$ cat config.mk
export PLATFORM = asap7
export DESIGN_NAME = tmds_encoder_pipe
export DESIGN_NICKNAME = d
export VERILOG_FILES = /design/src/rtl/tmds_encoder_pipe.sv
export SDC_FILE = /design/constraint.sdc
export NUM_CORES = 1
export LEC_CHECK = 0
export BUFFER_PORTS_ARGS = -buffer_cell BUFx3_ASAP7_75t_R
export CAP_MARGIN = 30
export CELL_PAD_IN_SITES_DETAIL_PLACEMENT = 1
export CELL_PAD_IN_SITES_GLOBAL_PLACEMENT = 2
export CORE_AREA = 1 1 16.3 16.5
export CORNER = TC
export CTS_BUF_LIST = BUFx4_ASAP7_75t_R BUFx8_ASAP7_75t_R
export DETAILED_ROUTE_END_ITERATION = 8
export DIE_AREA = 0 0 17.3 17.5
export GPL_TIMING_DRIVEN = 1
export MAX_ROUTING_LAYER = M5
export PLACE_DENSITY_LB_ADDON = 0.1
export SYNTH_ARGS = -nofsm -noshare
export SYNTH_HDL_FRONTEND = slang
export SYNTH_SLANG_ARGS = --single-unit
$ cat constraint.sdc
# times in ps, capacitances in fF
create_clock -name i_clk -period 815 [get_ports i_clk]
set_clock_uncertainty 5 [all_clocks]
set_input_delay 81.5 -clock i_clk [delete_from_list [all_inputs] [get_ports i_clk]]
set_output_delay 81.5 -clock i_clk [all_outputs]
set_load 10 [all_outputs]
$ cat src/rtl/tmds_encoder_pipe.sv
// tmds_encoder_pipe
// Multi-channel DVI TMDS encoder with a two-stage pipeline. It sits between the
// pixel/timing source and the 10:1 serialisers. Stage 1 applies the 8b->9b
// transition-minimising code. Stage 2 applies DC balancing against a per-channel
// running disparity, or emits a control-period symbol.
//
// Ports
//   i_clk    pixel-domain clock
//   i_rst    synchronous active-high reset; overrides i_ce
//   i_ce     pixel enable; both pipeline stages advance only when high
//   i_de     1 = video period, 0 = control period (shared by all channels)
//   i_data   pixel bytes, channel n at [8n+7:8n]
//   i_ctrl   control bits {C1,C0}, channel n at [2n+1:2n]
//   tmds_o   10-bit symbols, channel n at [10n+9:10n], bit 0 sent first
//   valid_o  high on the cycle after an i_ce edge that loaded a pipelined symbol
module tmds_encoder_pipe #(
  parameter int NUM_CH = 3,
  parameter int CNT_W  = 5
) (
  input  logic                  i_clk,
  input  logic                  i_rst,
  input  logic                  i_ce,
  input  logic                  i_de,
  input  logic [8*NUM_CH-1:0]   i_data,
  input  logic [2*NUM_CH-1:0]   i_ctrl,
  output logic [10*NUM_CH-1:0]  tmds_o,
  output logic                  valid_o
);

  localparam logic [9:0]       CTRL_00 = 10'b1101010100;
  localparam logic [9:0]       CTRL_01 = 10'b0010101011;
  localparam logic [9:0]       CTRL_10 = 10'b0101010100;
  localparam logic [9:0]       CTRL_11 = 10'b1010101011;
  localparam logic [CNT_W-1:0] TWO     = CNT_W'(2);

  // The XOR or XNOR chain is chosen to minimise transitions. XNOR is the same
  // as XOR followed by an inversion, so use_xnor is simply folded into every link.
  function automatic logic [8:0] min_transition(input logic [7:0] d);
    logic [3:0] ones;
    logic       use_xnor;
    logic [8:0] q;
    ones = '0;
    for (int i = 0; i < 8; i++) ones = ones + {3'b000, d[i]};
    use_xnor = (ones > 4'd4) || ((ones == 4'd4) && !d[0]);
    q[0] = d[0];
    for (int i = 1; i < 8; i++) q[i] = q[i-1] ^ d[i] ^ use_xnor;
    q[8] = ~use_xnor;
    return q;
  endfunction

  logic                s1_de;
  logic [2*NUM_CH-1:0] s1_ctrl;
  logic                s1_valid;

  // These are the stage-1 controls that all channels share.
  // s1_valid marks that stage 1 holds real input data.
  // valid_o pulses only on cycles where stage 2 reloaded from a filled stage 1.
  always_ff @(posedge i_clk) begin
    if (i_rst) begin
      s1_de    <= 1'b0;
      s1_ctrl  <= '0;
      s1_valid <= 1'b0;
      valid_o  <= 1'b0;
    end else begin
      valid_o <= i_ce & s1_valid;
      if (i_ce) begin
        s1_de    <= i_de;
        s1_ctrl  <= i_ctrl;
        s1_valid <= 1'b1;
      end
    end
  end

  for (genvar g = 0; g < NUM_CH; g++) begin : g_ch
    logic [8:0]       s1_qm;
    logic [9:0]       sym;
    logic [9:0]       sym_next;
    // cnt holds the running disparity as a two's-complement value.
    // The sign tests below read its MSB directly.
    logic [CNT_W-1:0] cnt;
    logic [CNT_W-1:0] cnt_next;
    logic [CNT_W-1:0] n1_ext;
    logic [CNT_W-1:0] n0_ext;
    logic [CNT_W-1:0] diff;
    logic [3:0]       n1;
    logic             cnt_zero;
    logic             cnt_pos;
    logic             cnt_neg;

    always_ff @(posedge i_clk) begin
      if (i_rst) begin
        s1_qm <= '0;
      end else if (i_ce) begin
        s1_qm <= min_transition(i_data[8*g +: 8]);
      end
    end

    // Stage-2 DC balancing. diff = N1 - N0 of q_m[7:0]. The three video cases
    // choose between sending the word as-is and sending it inverted. Bit 9 flags
    // inversion so the disparity drifts back toward zero.
    always_comb begin
      sym_next = CTRL_00;
      cnt_next = '0;
      n1       = '0;
      for (int i = 0; i < 8; i++) n1 = n1 + {3'b000, s1_qm[i]};
      n1_ext   = {{(CNT_W-4){1'b0}}, n1};
      n0_ext   = {{(CNT_W-4){1'b0}}, 4'd8 - n1};
      diff     = n1_ext - n0_ext;
      cnt_zero = (cnt == '0);
      cnt_neg  = cnt[CNT_W-1];
      cnt_pos  = !cnt_neg && !cnt_zero;
      if (!s1_de) begin
        case (s1_ctrl[2*g +: 2])
          2'b00:   sym_next = CTRL_00;
          2'b01:   sym_next = CTRL_01;
          2'b10:   sym_next = CTRL_10;
          default: sym_next = CTRL_11;
        endcase
      end else if (cnt_zero || (n1 == 4'd4)) begin
        sym_next = {~s1_qm[8], s1_qm[8], s1_qm[8] ? s1_qm[7:0] : ~s1_qm[7:0]};
        cnt_next = s1_qm[8] ? cnt + diff : cnt - diff;
      end else if ((cnt_pos && (n1 > 4'd4)) || (cnt_neg && (n1 < 4'd4))) begin
        sym_next = {1'b1, s1_qm[8], ~s1_qm[7:0]};
        cnt_next = cnt - diff + (s1_qm[8] ? TWO : '0);
      end else begin
        sym_next = {1'b0, s1_qm[8], s1_qm[7:0]};
        cnt_next = cnt + diff - (s1_qm[8] ? '0 : TWO);
      end
    end

    always_ff @(posedge i_clk) begin
      if (i_rst) begin
        sym <= CTRL_00;
        cnt <= '0;
      end else if (i_ce) begin
        sym <= sym_next;
        cnt <= cnt_next;
      end
    end

    assign tmds_o[10*g +: 10] = sym;
  end

endmodule
==> results of run 1 <==
## flip-flops by register name, summed over array words and instances, names as in the netlist
register / flops
s1_valid: 1
valid_o: 1
s1_de: 1
g_ch.cnt: 15
g_ch.sym: 30
s1_ctrl: 6
g_ch.s1_qm: 27
## metrics by stage
| stage | power [W] | std cells |
|---|---|---|
| 3_5_place_dp | 0.000719 | 876 |
| 6_report | 0.000794 | 894 |
| 3_3_place_gp | 0.000712 | 876 |
| 2_1_floorplan | 0.000655 | 731 |
| 4_1_cts | 0.000794 | 892 |
| 5_1_grt | 0.000826 | 894 |
## where the power goes
part	leakage, nW	switching [W]	internal [W]	total [W]
logic	59.7	0.000274	0.000286	0.000560
clock network	2.04	0.0000488	0.0000286	0.0000774
registers	18.2	0.0000175	0.000139	0.000156
total	79.9	0.000340	0.000454	0.000794
## worst max-delay path, stage by stage (launching register included)
cell,delay [ps]
DFFHQNx1,74
FAx1,96
FAx1,86
INVx1,19
FAx1,65
BUFx3,32
OR2x2,26
XNOR2x2,36
XNOR2x2,33
INVx1,15
FAx1,33
FAx1,99
AND4x1,38
XOR2x2,33
OA211x2,25
OA211x2,26
## synthesized netlist by cell type
library cell / number / share of area, %
AO22x1: 2 / 0.29
OR5x1: 2 / 0.25
OA31x2: 2 / 0.48
DFFHQNx1: 81 / 26
OAI21x1: 25 / 3.2
OA33x2: 3 / 0.48
NOR2x1: 24 / 2.3
NAND2x1: 56 / 5.4
FAx1: 33 / 7.4
BUFx3: 6 / 0.57
AND4x2: 1 / 0.13
OR4x1: 4 / 0.45
OA21x2: 22 / 2.5
OA211x2: 49 / 6.2
AND2x2: 21 / 2.0
AO32x1: 13 / 1.7
BUFx6f: 1 / 0.16
AOI211x1: 2 / 0.38
OAI22x1: 2 / 0.32
INVx1: 110 / 5.3
AO21x1: 49 / 4.7
AND3x1: 10 / 0.96
XNOR2x2: 62 / 11
AND5x1: 2 / 0.25
OR2x2: 17 / 1.6
OR3x1: 32 / 3.1
AO33x2: 1 / 0.16
AO31x2: 4 / 1.0
OR2x6: 1 / 0.19
AND3x2: 1 / 0.11
AOI22x1: 1 / 0.16
AO221x1: 3 / 0.48
NOR2x2: 1 / 0.16
XNOR2x1: 2 / 0.38
NOR3x1: 5 / 0.88
XOR2x2: 25 / 4.4
OR3x2: 1 / 0.11
NAND3x1: 1 / 0.18
AOI21x1: 7 / 0.89
BUFx2: 32 / 2.5
AO211x2: 1 / 0.25
AND4x1: 14 / 1.6
## layer usage
| metal | wire [um] | GRT usage (%) |
|---|---|---|
| M2 | 907 | 19.9 |
| M7 | 0 | - |
| M3 | 982 | 16.7 |
| M6 | 0 | - |
| M5 | 50 | 1.96 |
| M4 | 81 | 1.48 |
## area by class of cell
type                       count  share of cell area (%)
clock inverter                 6                    1.02
inverter                     110                    4.81
sequential                    81                    23.5
timing repair buffer          72                    6.28
multi-input combinational    501                    59.9
clock buffer                  10                    1.09
tap                          114                    3.31
## worst min-delay path by stage
stage	start	end	cells after the start
after global placement	g_ch[0].sym[9]	g_ch[0].sym[9]	1
after floorplan	g_ch[2].cnt[0]	g_ch[2].cnt[0]	1
after detailed placement	g_ch[0].sym[9]	g_ch[0].sym[9]	1
final	i_de	s1_de	2
after CTS	i_de	s1_de	2
after global routing	i_ctrl[5]	s1_ctrl[5]	2
## cell families (layout without fill, tap and decap cells)
logic type,count (synthesis),after routing,synth area share [%]
xor+xnor,89,89,15.6
simple gates,193,193,19.6
flops,81,81,25.8
compound gates,186,186,23.1
fa+ha+maj,33,33,7.36
buf+inv,149,198,8.54
## what timing repair did
action | 4_1_cts | 5_1_grt
setup buffers | 0 | 2
resized for setup | 0 | 0
endpoints found under the setup margin | 0 | 1
hold buffers | 0 | 0
==> results.yml, run 1 <==
sta:
  rsz0062_at_grt: "false"
  fmax_mhz: 1320
  finalCriticalPeriod_ps: 755
  layout_setup_ws_ps: 59.7
  tns_ps: 0
  hold_ws_ps: 36.3
  max_slew_margin_pct: 39.2
  slew_violations: 0
  finalCritPeriodShare_pct: 92.7
  setup_viol: 0
  tightest_slew_ps: 194
  hold_viol: 0
worst_setup_path:
  arrival_ps: 804
  crit_path_max_fanout: 7
  crit_start: "g_ch[2].s1_qm[1]"
  r2r_cells: 15
  criticalPathCategory: "register to register"
  start_kind: "register"
  rrSetupSlack_ps: 60
  rr_startpoint: "g_ch[2].s1_qm[1]"
  crit_required_ps: 864
  rr_endpoint: "g_ch[2].cnt[4]"
  worstSetupEndpointType: "register"
  endpoint: "g_ch[2].cnt[4]"
clock_network:
  clk_latency_ps: 67
  cts.sinks: 81
  numCtsBuffers: 9
  path_clk_slew_ps: 29
  root_buffer: "BUFx4"
  clk_path_buf_depth: 2
  cts_tree: "built"
  h-tree-depth: 3
synth:
  ys_ff_latch: 81
  ys_seq_area_share_pct: 25.8
  synth-warning-count: 1
  avgSynthCellArea_um2: 0.125
  syn_inst: 731
  netlist_area_um2: 91.5
  synth.distinct_cells: 42
  syn-num-nets: 798
placement:
  pre_cts_ws_ps: 6.08
  dp.final_hpwl_um: 1520
  dpl-instance-area_um2: 98.0
  io_buffers: 64
  globalplace.congestion: 0.573
final_layout:
  register_area_um2: 23.6
  area_growth_pct: 9.56
  fin_nets: 842
  final_common_cell: "INVx1"
  final_layout_size_suffix_gt1_share_pct: 38.6
  final_cell_mix: "109 x INVx1, 81 x DFFHQNx1, 72 x BUFx3"
  final_core_util_pct: 42.8
  post-route-cell-area_um2: 100
  multi_input_area_um2: 60.1
  n_fill_cell: 1489
  n_antenna_cell: 0
drt:
  drt_wl_total_um: 2020
  first_pass_iters: 4
  vias: 6366
  viasPerCell: 7.12
  drtIter0Drc: 146
  drcViolationCount: 0
  wire_per_inst_um: 2.26
  ant_nets: 0
floorplan:
  die_area_um2: 303
  design.portCount: 65
  die_w_um: 17.3
  initial_core_util_pct: 39.1
  design.core.area_um2: 234
  rows: 57
  die_y_um: 17.5
grt:
  grt_overflow_total: 0
  grt_pass1_vias: 6420
  grt_pass1_wl_um: 3230
  grt_max_degree: 53
  grtUsageTotal_pct: 10.7
worst_hold_path:
  hold_class: "input port to register"
pwr:
  p_leak_nw: 79.9
  ir_drop_mv: 2.58
  power_density_mw_per_mm2: 7920
job:
  max_cap_violations: 0
status:
  status: "complete, no violations"
No activity file was read; power rests on OpenSTA's default activity.
==> run 2: changes to the inputs <==
--- a/config.mk
+++ b/config.mk
@@ -9,11 +9,11 @@
 export CAP_MARGIN = 30
 export CELL_PAD_IN_SITES_DETAIL_PLACEMENT = 1
 export CELL_PAD_IN_SITES_GLOBAL_PLACEMENT = 2
-export CORE_AREA = 1 1 16.3 16.5
+export CORE_AREA = 1 1 14.7 18.3
 export CORNER = TC
 export CTS_BUF_LIST = BUFx4_ASAP7_75t_R BUFx8_ASAP7_75t_R
 export DETAILED_ROUTE_END_ITERATION = 8
-export DIE_AREA = 0 0 17.3 17.5
+export DIE_AREA = 0 0 15.7 19.3
 export GPL_TIMING_DRIVEN = 1
 export MAX_ROUTING_LAYER = M5
 export PLACE_DENSITY_LB_ADDON = 0.1
==> run 2 against run 1 <==
Core utilization grew 0.33 points. Die area about the same. Wire length decreased by 1.6%. Sequential cell count stayed put.
==> results.yml, run 2 (same netlist as run 1, synthesis figures left out) <==
status:
  status: "complete, no violations"
worst_setup_path:
  rr_endpoint: "g_ch[1].cnt[4]"
  worstSetupEndpointType: "register"
  endpoint: "g_ch[1].cnt[4]"
  criticalPathCategory: "register to register"
  arrival_ps: 790
  crit_required_ps: 868
  crit_path_max_fanout: 5
  start_kind: "register"
  crit_start: "g_ch[1].s1_qm[1]"
  r2r_cells: 16
  rr_startpoint: "g_ch[1].s1_qm[1]"
  rrSetupSlack_ps: 78
placement:
  pre_cts_ws_ps: 7.88
  globalplace.congestion: 0.630
  dp.final_hpwl_um: 1500
  io_buffers: 64
floorplan:
  design.core.area_um2: 232
  initial_core_util_pct: 39.4
  die_y_um: 19.3
  rows: 63
  design.portCount: 65
  die_area_um2: 303
  die_w_um: 15.7
clock_network:
  h-tree-depth: 3
  cts_tree: "built"
  path_clk_slew_ps: 27
  root_buffer: "BUFx4"
  clk_path_buf_depth: 2
  numCtsBuffers: 9
  cts.sinks: 81
  clk_latency_ps: 67
sta:
  layout_setup_ws_ps: 78.1
  rsz0062_at_grt: "false"
  max_slew_margin_pct: 39.9
  hold_viol: 0
  finalCriticalPeriod_ps: 737
  finalCritPeriodShare_pct: 90.4
  slew_violations: 0
  tightest_slew_ps: 192
  fmax_mhz: 1360
  tns_ps: 0
  setup_viol: 0
final_layout:
  final_common_cell: "INVx1"
  final_cell_mix: "109 x INVx1, 81 x DFFHQNx1, 72 x BUFx3"
  biggestRegsByFlops: "g_ch.sym x30, g_ch.s1_qm x27, g_ch.cnt x15"
  area_growth_pct: 9.48
  top_register: "g_ch.sym"
  final_layout_size_suffix_gt1_share_pct: 38.6
  fin_nets: 842
  n_antenna_cell: 0
  largest_register_ffs: 30
  n_fill_cell: 1492
drt:
  m2Wirelength_um: 799
  viasPerCell: 6.94
  wl_m3_um: 1040
  vias: 6291
  wire_per_inst_um: 2.20
  drcViolationCount: 0
  routed-wl-m4_um: 81
  drtIter0Drc: 149
  first_pass_iters: 4
  drt_wl_total_um: 1990
  ant_nets: 0
worst_hold_path:
  min_path_cells: 2
  hold_class: "input port to register"
grt:
  grtUsageTotal_pct: 10.8
  grt_pass1_wl_um: 3190
  grt_pass1_vias: 6323
  grt_max_degree: 50
  grt_overflow_total: 0
pwr:
  p_leak_nw: 79.9
  power_density_mw_per_mm2: 7880
  ir_drop_mv: 1.75
job:
  max_cap_violations: 0
==> run 2: cell count changes in the layout (fill, tap and decap cells not counted), sizes merged <==
cell	previous run	this run
BUF	82	84
CKINVDC	2	0
==> run 2: layout make-up <==
cell class / count / area (um^2) / area share (%)
clock inverters: 4 / 0.321 / 0.320
multi-input cells: 501 / 60.1 / 60.0
clock buffers: 12 / 1.37 / 1.37
well taps: 126 / 3.67 / 3.67
flip-flops and latches: 81 / 23.6 / 23.6
repair buffers: 72 / 6.30 / 6.28
inverters: 110 / 4.83 / 4.82
==> run 2: power by group <==
part	internal, W	switching, W
Clock	0.0000324	0.0000442
Sequential	0.000139	0.0000172
Combinational	0.000285	0.000272
==> run 2: what timing repair did <==
action                                  CTS  global route
setup buffers                             0             3
gates resized for setup                   0             0
endpoints found under the setup margin    0             1
hold buffers                              0             0
==> run 2: critical path, cell delays in order, from the launching register on <==
cell and delay, ps:
DFFHQNx1 76, FAx1 86, FAx1 77, INVx1 21
FAx1 77, BUFx3 29, OR2x6 27, XNOR2x2 30
XNOR2x2 42, FAx1 26, INVx1 18, FAx1 73
AND4x1 45, XNOR2x2 37, NAND2x1 9, OA211x2 28
OA21x2 21
==> run 2: routing by layer <==
layer  vias up  global-route usage, %  share of wire (%)
M1        2457                      -                  -
M2        3588                   17.9                 40
M3         189                   17.9                 52
M4          57                   1.76                4.1
M5           0                   2.44                3.4
M6           0                      -                  0
M7           -                      -                  0
==> run 2: how the worst min path moves through the flow <==
stage | start | endpoint | slack, ps
6_report | i_ctrl[4] | s1_ctrl[4] | 38
5_1_grt | i_de | s1_de | 31
4_1_cts | i_de | s1_de | 34
3_5_place_dp | g_ch[1].cnt[0] | g_ch[1].cnt[0] | 49
3_3_place_gp | g_ch[0].sym[9] | g_ch[0].sym[9] | 49
2_1_floorplan | g_ch[2].cnt[0] | g_ch[2].cnt[0] | 46
==> run 2: metrics by stage <==
stage	power (W)	hold slack [ps]	cells	area [um^2]	utilization, %
3_3_place_gp	0.000707	49.0	887	98.3	42.3
5_1_grt	0.000821	31.2	906	100	43.1
3_5_place_dp	0.000712	48.9	887	98.3	42.3
6_report	0.000790	37.7	906	100	43.1
4_1_cts	0.000787	34.2	903	100	43.0
2_1_floorplan	0.000655	46.3	731	91.5	-
==> run 3: changes to the inputs <==
--- a/config.mk
+++ b/config.mk
@@ -9,11 +9,11 @@
 export CAP_MARGIN = 30
 export CELL_PAD_IN_SITES_DETAIL_PLACEMENT = 1
 export CELL_PAD_IN_SITES_GLOBAL_PLACEMENT = 2
-export CORE_AREA = 1 1 14.7 18.3
+export CORE_AREA = 2 2 15.7 19.3
 export CORNER = TC
 export CTS_BUF_LIST = BUFx4_ASAP7_75t_R BUFx8_ASAP7_75t_R
 export DETAILED_ROUTE_END_ITERATION = 8
-export DIE_AREA = 0 0 15.7 19.3
+export DIE_AREA = 0 0 17.7 21.3
 export GPL_TIMING_DRIVEN = 1
 export MAX_ROUTING_LAYER = M5
 export PLACE_DENSITY_LB_ADDON = 0.1
==> run 3 against run 2 <==
Cell count rose by 0.22%. Power increased by 0.80%. Sequential power about the same. Global-route usage down 2.1 points. Combinational power rose by 2%. Via count grew 1.1%. Hold slack lost 5.0 ps. Sequential share of layout area decreased by 0.065 points. Largest cell class unchanged. Largest power group unchanged. Highest routed layer unchanged.
==> results.yml, run 3 (same netlist as run 1, synthesis figures left out) <==
worst_setup_path:
  rr_endpoint: "g_ch[1].cnt[4]"
  crit_start: "g_ch[1].s1_qm[1]"
  max_stage_delay_ps: 88
  worstSetupEndpointType: "register"
  crit_path_max_fanout: 5
  crit_required_ps: 866
  slowest_stage: "FAx1"
  rr_startpoint: "g_ch[1].s1_qm[1]"
  r2r_cells: 16
  criticalPathCategory: "register to register"
  rrSetupSlack_ps: 71
  start_kind: "register"
  critPathMostFrequentCell: "FAx1"
  endpoint: "g_ch[1].cnt[4]"
  path_cells: "FAx1 -> FAx1 -> INVx1 -> FAx1 -> BUFx3 -> OR2x6 -> XNOR2x2 -> XNOR2x2 -> FAx1 -> INVx1 -> FAx1 -> AND4x1 -> XNOR2x2 -> NAND2x1 -> OA211x2 -> OA21x2"
  arrival_ps: 796
job:
  max_cap_violations: 0
clock_network:
  clk_path_buf_depth: 2
  h-tree-depth: 3
  clk_latency_ps: 69
  root_buffer: "BUFx4"
  cts_tree: "built"
  numCtsBuffers: 9
  path_clk_slew_ps: 31
  post_cts_resize_count: 0
  cts.sinks: 81
  cts_hold_buf: 0
grt:
  grt_pass1_wl_um: 3270
  grtUsageTotal_pct: 8.72
  grt_pass1_vias: 6273
  grt_max_degree: 51
  grt_overflow_total: 0
final_layout:
  n_antenna_cell: 0
  final_common_cell: "INVx1"
  top_register: "g_ch.sym"
  fin_nets: 844
  biggestRegsByFlops: "g_ch.sym x30, g_ch.s1_qm x27, g_ch.cnt x15"
  area_growth_pct: 9.78
  final_cell_mix: "109 x INVx1, 81 x DFFHQNx1, 74 x BUFx3"
  final_layout_size_suffix_gt1_share_pct: 38.7
  largest_register_ffs: 30
drt:
  drcViolationCount: 0
  drtIter0Drc: 139
  vias: 6358
  wl_m3_um: 1070
  viasPerCell: 7.00
  m2Wirelength_um: 824
  routed-wl-m4_um: 136
  first_pass_iters: 3
  drt_wl_total_um: 2090
  wire_per_inst_um: 2.30
  ant_nets: 0
sta:
  finalCritPeriodShare_pct: 91.3
  tns_ps: 0
  rsz0062_at_grt: "false"
  setup_viol: 0
  fmax_mhz: 1340
  hold_viol: 0
  tightest_slew_ps: 179
  finalCriticalPeriod_ps: 744
  layout_setup_ws_ps: 70.9
  max_slew_margin_pct: 44.2
  slew_violations: 0
placement:
  dp.final_hpwl_um: 1620
  globalplace.congestion: 0.632
  pre_cts_ws_ps: 8.44
  io_buffers: 64
status:
  status: "complete, no violations"
pwr:
  ir_drop_mv: 2.46
  power_density_mw_per_mm2: 7920
  p_leak_nw: 79.9
floorplan:
  design.core.area_um2: 231
  design.portCount: 65
  die_area_um2: 377
  die_w_um: 17.7
  rows: 63
  die_y_um: 21.3
  initial_core_util_pct: 39.6
worst_hold_path:
  hold_class: "input port to register"
==> run 3: cell count changes in the layout (fill, tap and decap cells not counted), sizes merged <==
| cell | before | now |
|---|---|---|
| BUF | 84 | 83 |
| INV | 114 | 116 |
| CKINVDC | 0 | 1 |
==> run 3: final cells by class <==
type,instances,area (um^2)
Clock buffer,9,0.919
Clock inverter,7,0.875
Timing Repair Buffer,74,6.47
Multi-Input combinational cell,501,60.1
Inverter,110,4.83
Tap cell,126,3.67
Fill cell,1483,131
Sequential cell,81,23.6
==> run 3: how the worst min path moves through the flow <==
| stage | endpoint | depth (start not counted) | start | slack (ps) |
|---|---|---|---|---|
| 5_1_grt | s1_ctrl[3] | 2 | i_ctrl[3] | 26 |
| 2_1_floorplan | g_ch[2].cnt[0] | 1 | g_ch[2].cnt[0] | 46 |
| 3_5_place_dp | g_ch[1].cnt[0] | 1 | g_ch[1].cnt[0] | 51 |
| 3_3_place_gp | g_ch[0].sym[9] | 1 | g_ch[0].sym[9] | 51 |
| 6_report | s1_ctrl[3] | 2 | i_ctrl[3] | 33 |
| 4_1_cts | s1_ctrl[2] | 2 | i_ctrl[2] | 29 |
==> run 3: what timing repair did <==
action                     CTS  global route
setup buffers                0             4
hold endpoints to repair     0             0
setup endpoints to repair    0             2
==> run 3: per-layer routing <==
metal,up-vias,share of wire (%),global-route usage (%)
M1,2464,-,-
M2,3644,40,13.9
M3,206,51,14.2
M4,44,6.5,2.35
M5,0,2.7,2.01
M6,0,0,-
M7,-,0,-
==> run 3: power by group <==
group	total (W)	switching, W	internal, W
clock network	0.0000736	0.0000488	0.0000248
logic	0.000566	0.000276	0.000290
registers	0.000156	0.0000174	0.000139
total	0.000796	0.000342	0.000453
==> run 3: stage by stage <==
step / utilization, % / instances / total power [W] / hold WS [ps] / instance area [um^2]
after floorplan: - / 731 / 0.000655 / 46.3 / 91.5
after global placement: 42.5 / 888 / 0.000712 / 51.3 / 98.4
after detailed placement: 42.5 / 888 / 0.000720 / 50.7 / 98.4
after CTS: 43.3 / 904 / 0.000791 / 29.2 / 100
after global routing: 43.4 / 908 / 0.000828 / 26.3 / 101
final: 43.4 / 908 / 0.000796 / 32.6 / 101
==> run 3: worst max-delay path, delay by kind of cell (launching register included) <==
family / cells / cell delay, ps
buf+inv: 3 / 69
compound gates: 2 / 49
simple gates: 3 / 82
xor+xnor: 3 / 109
flops: 1 / 75
fa+ha+maj: 5 / 343
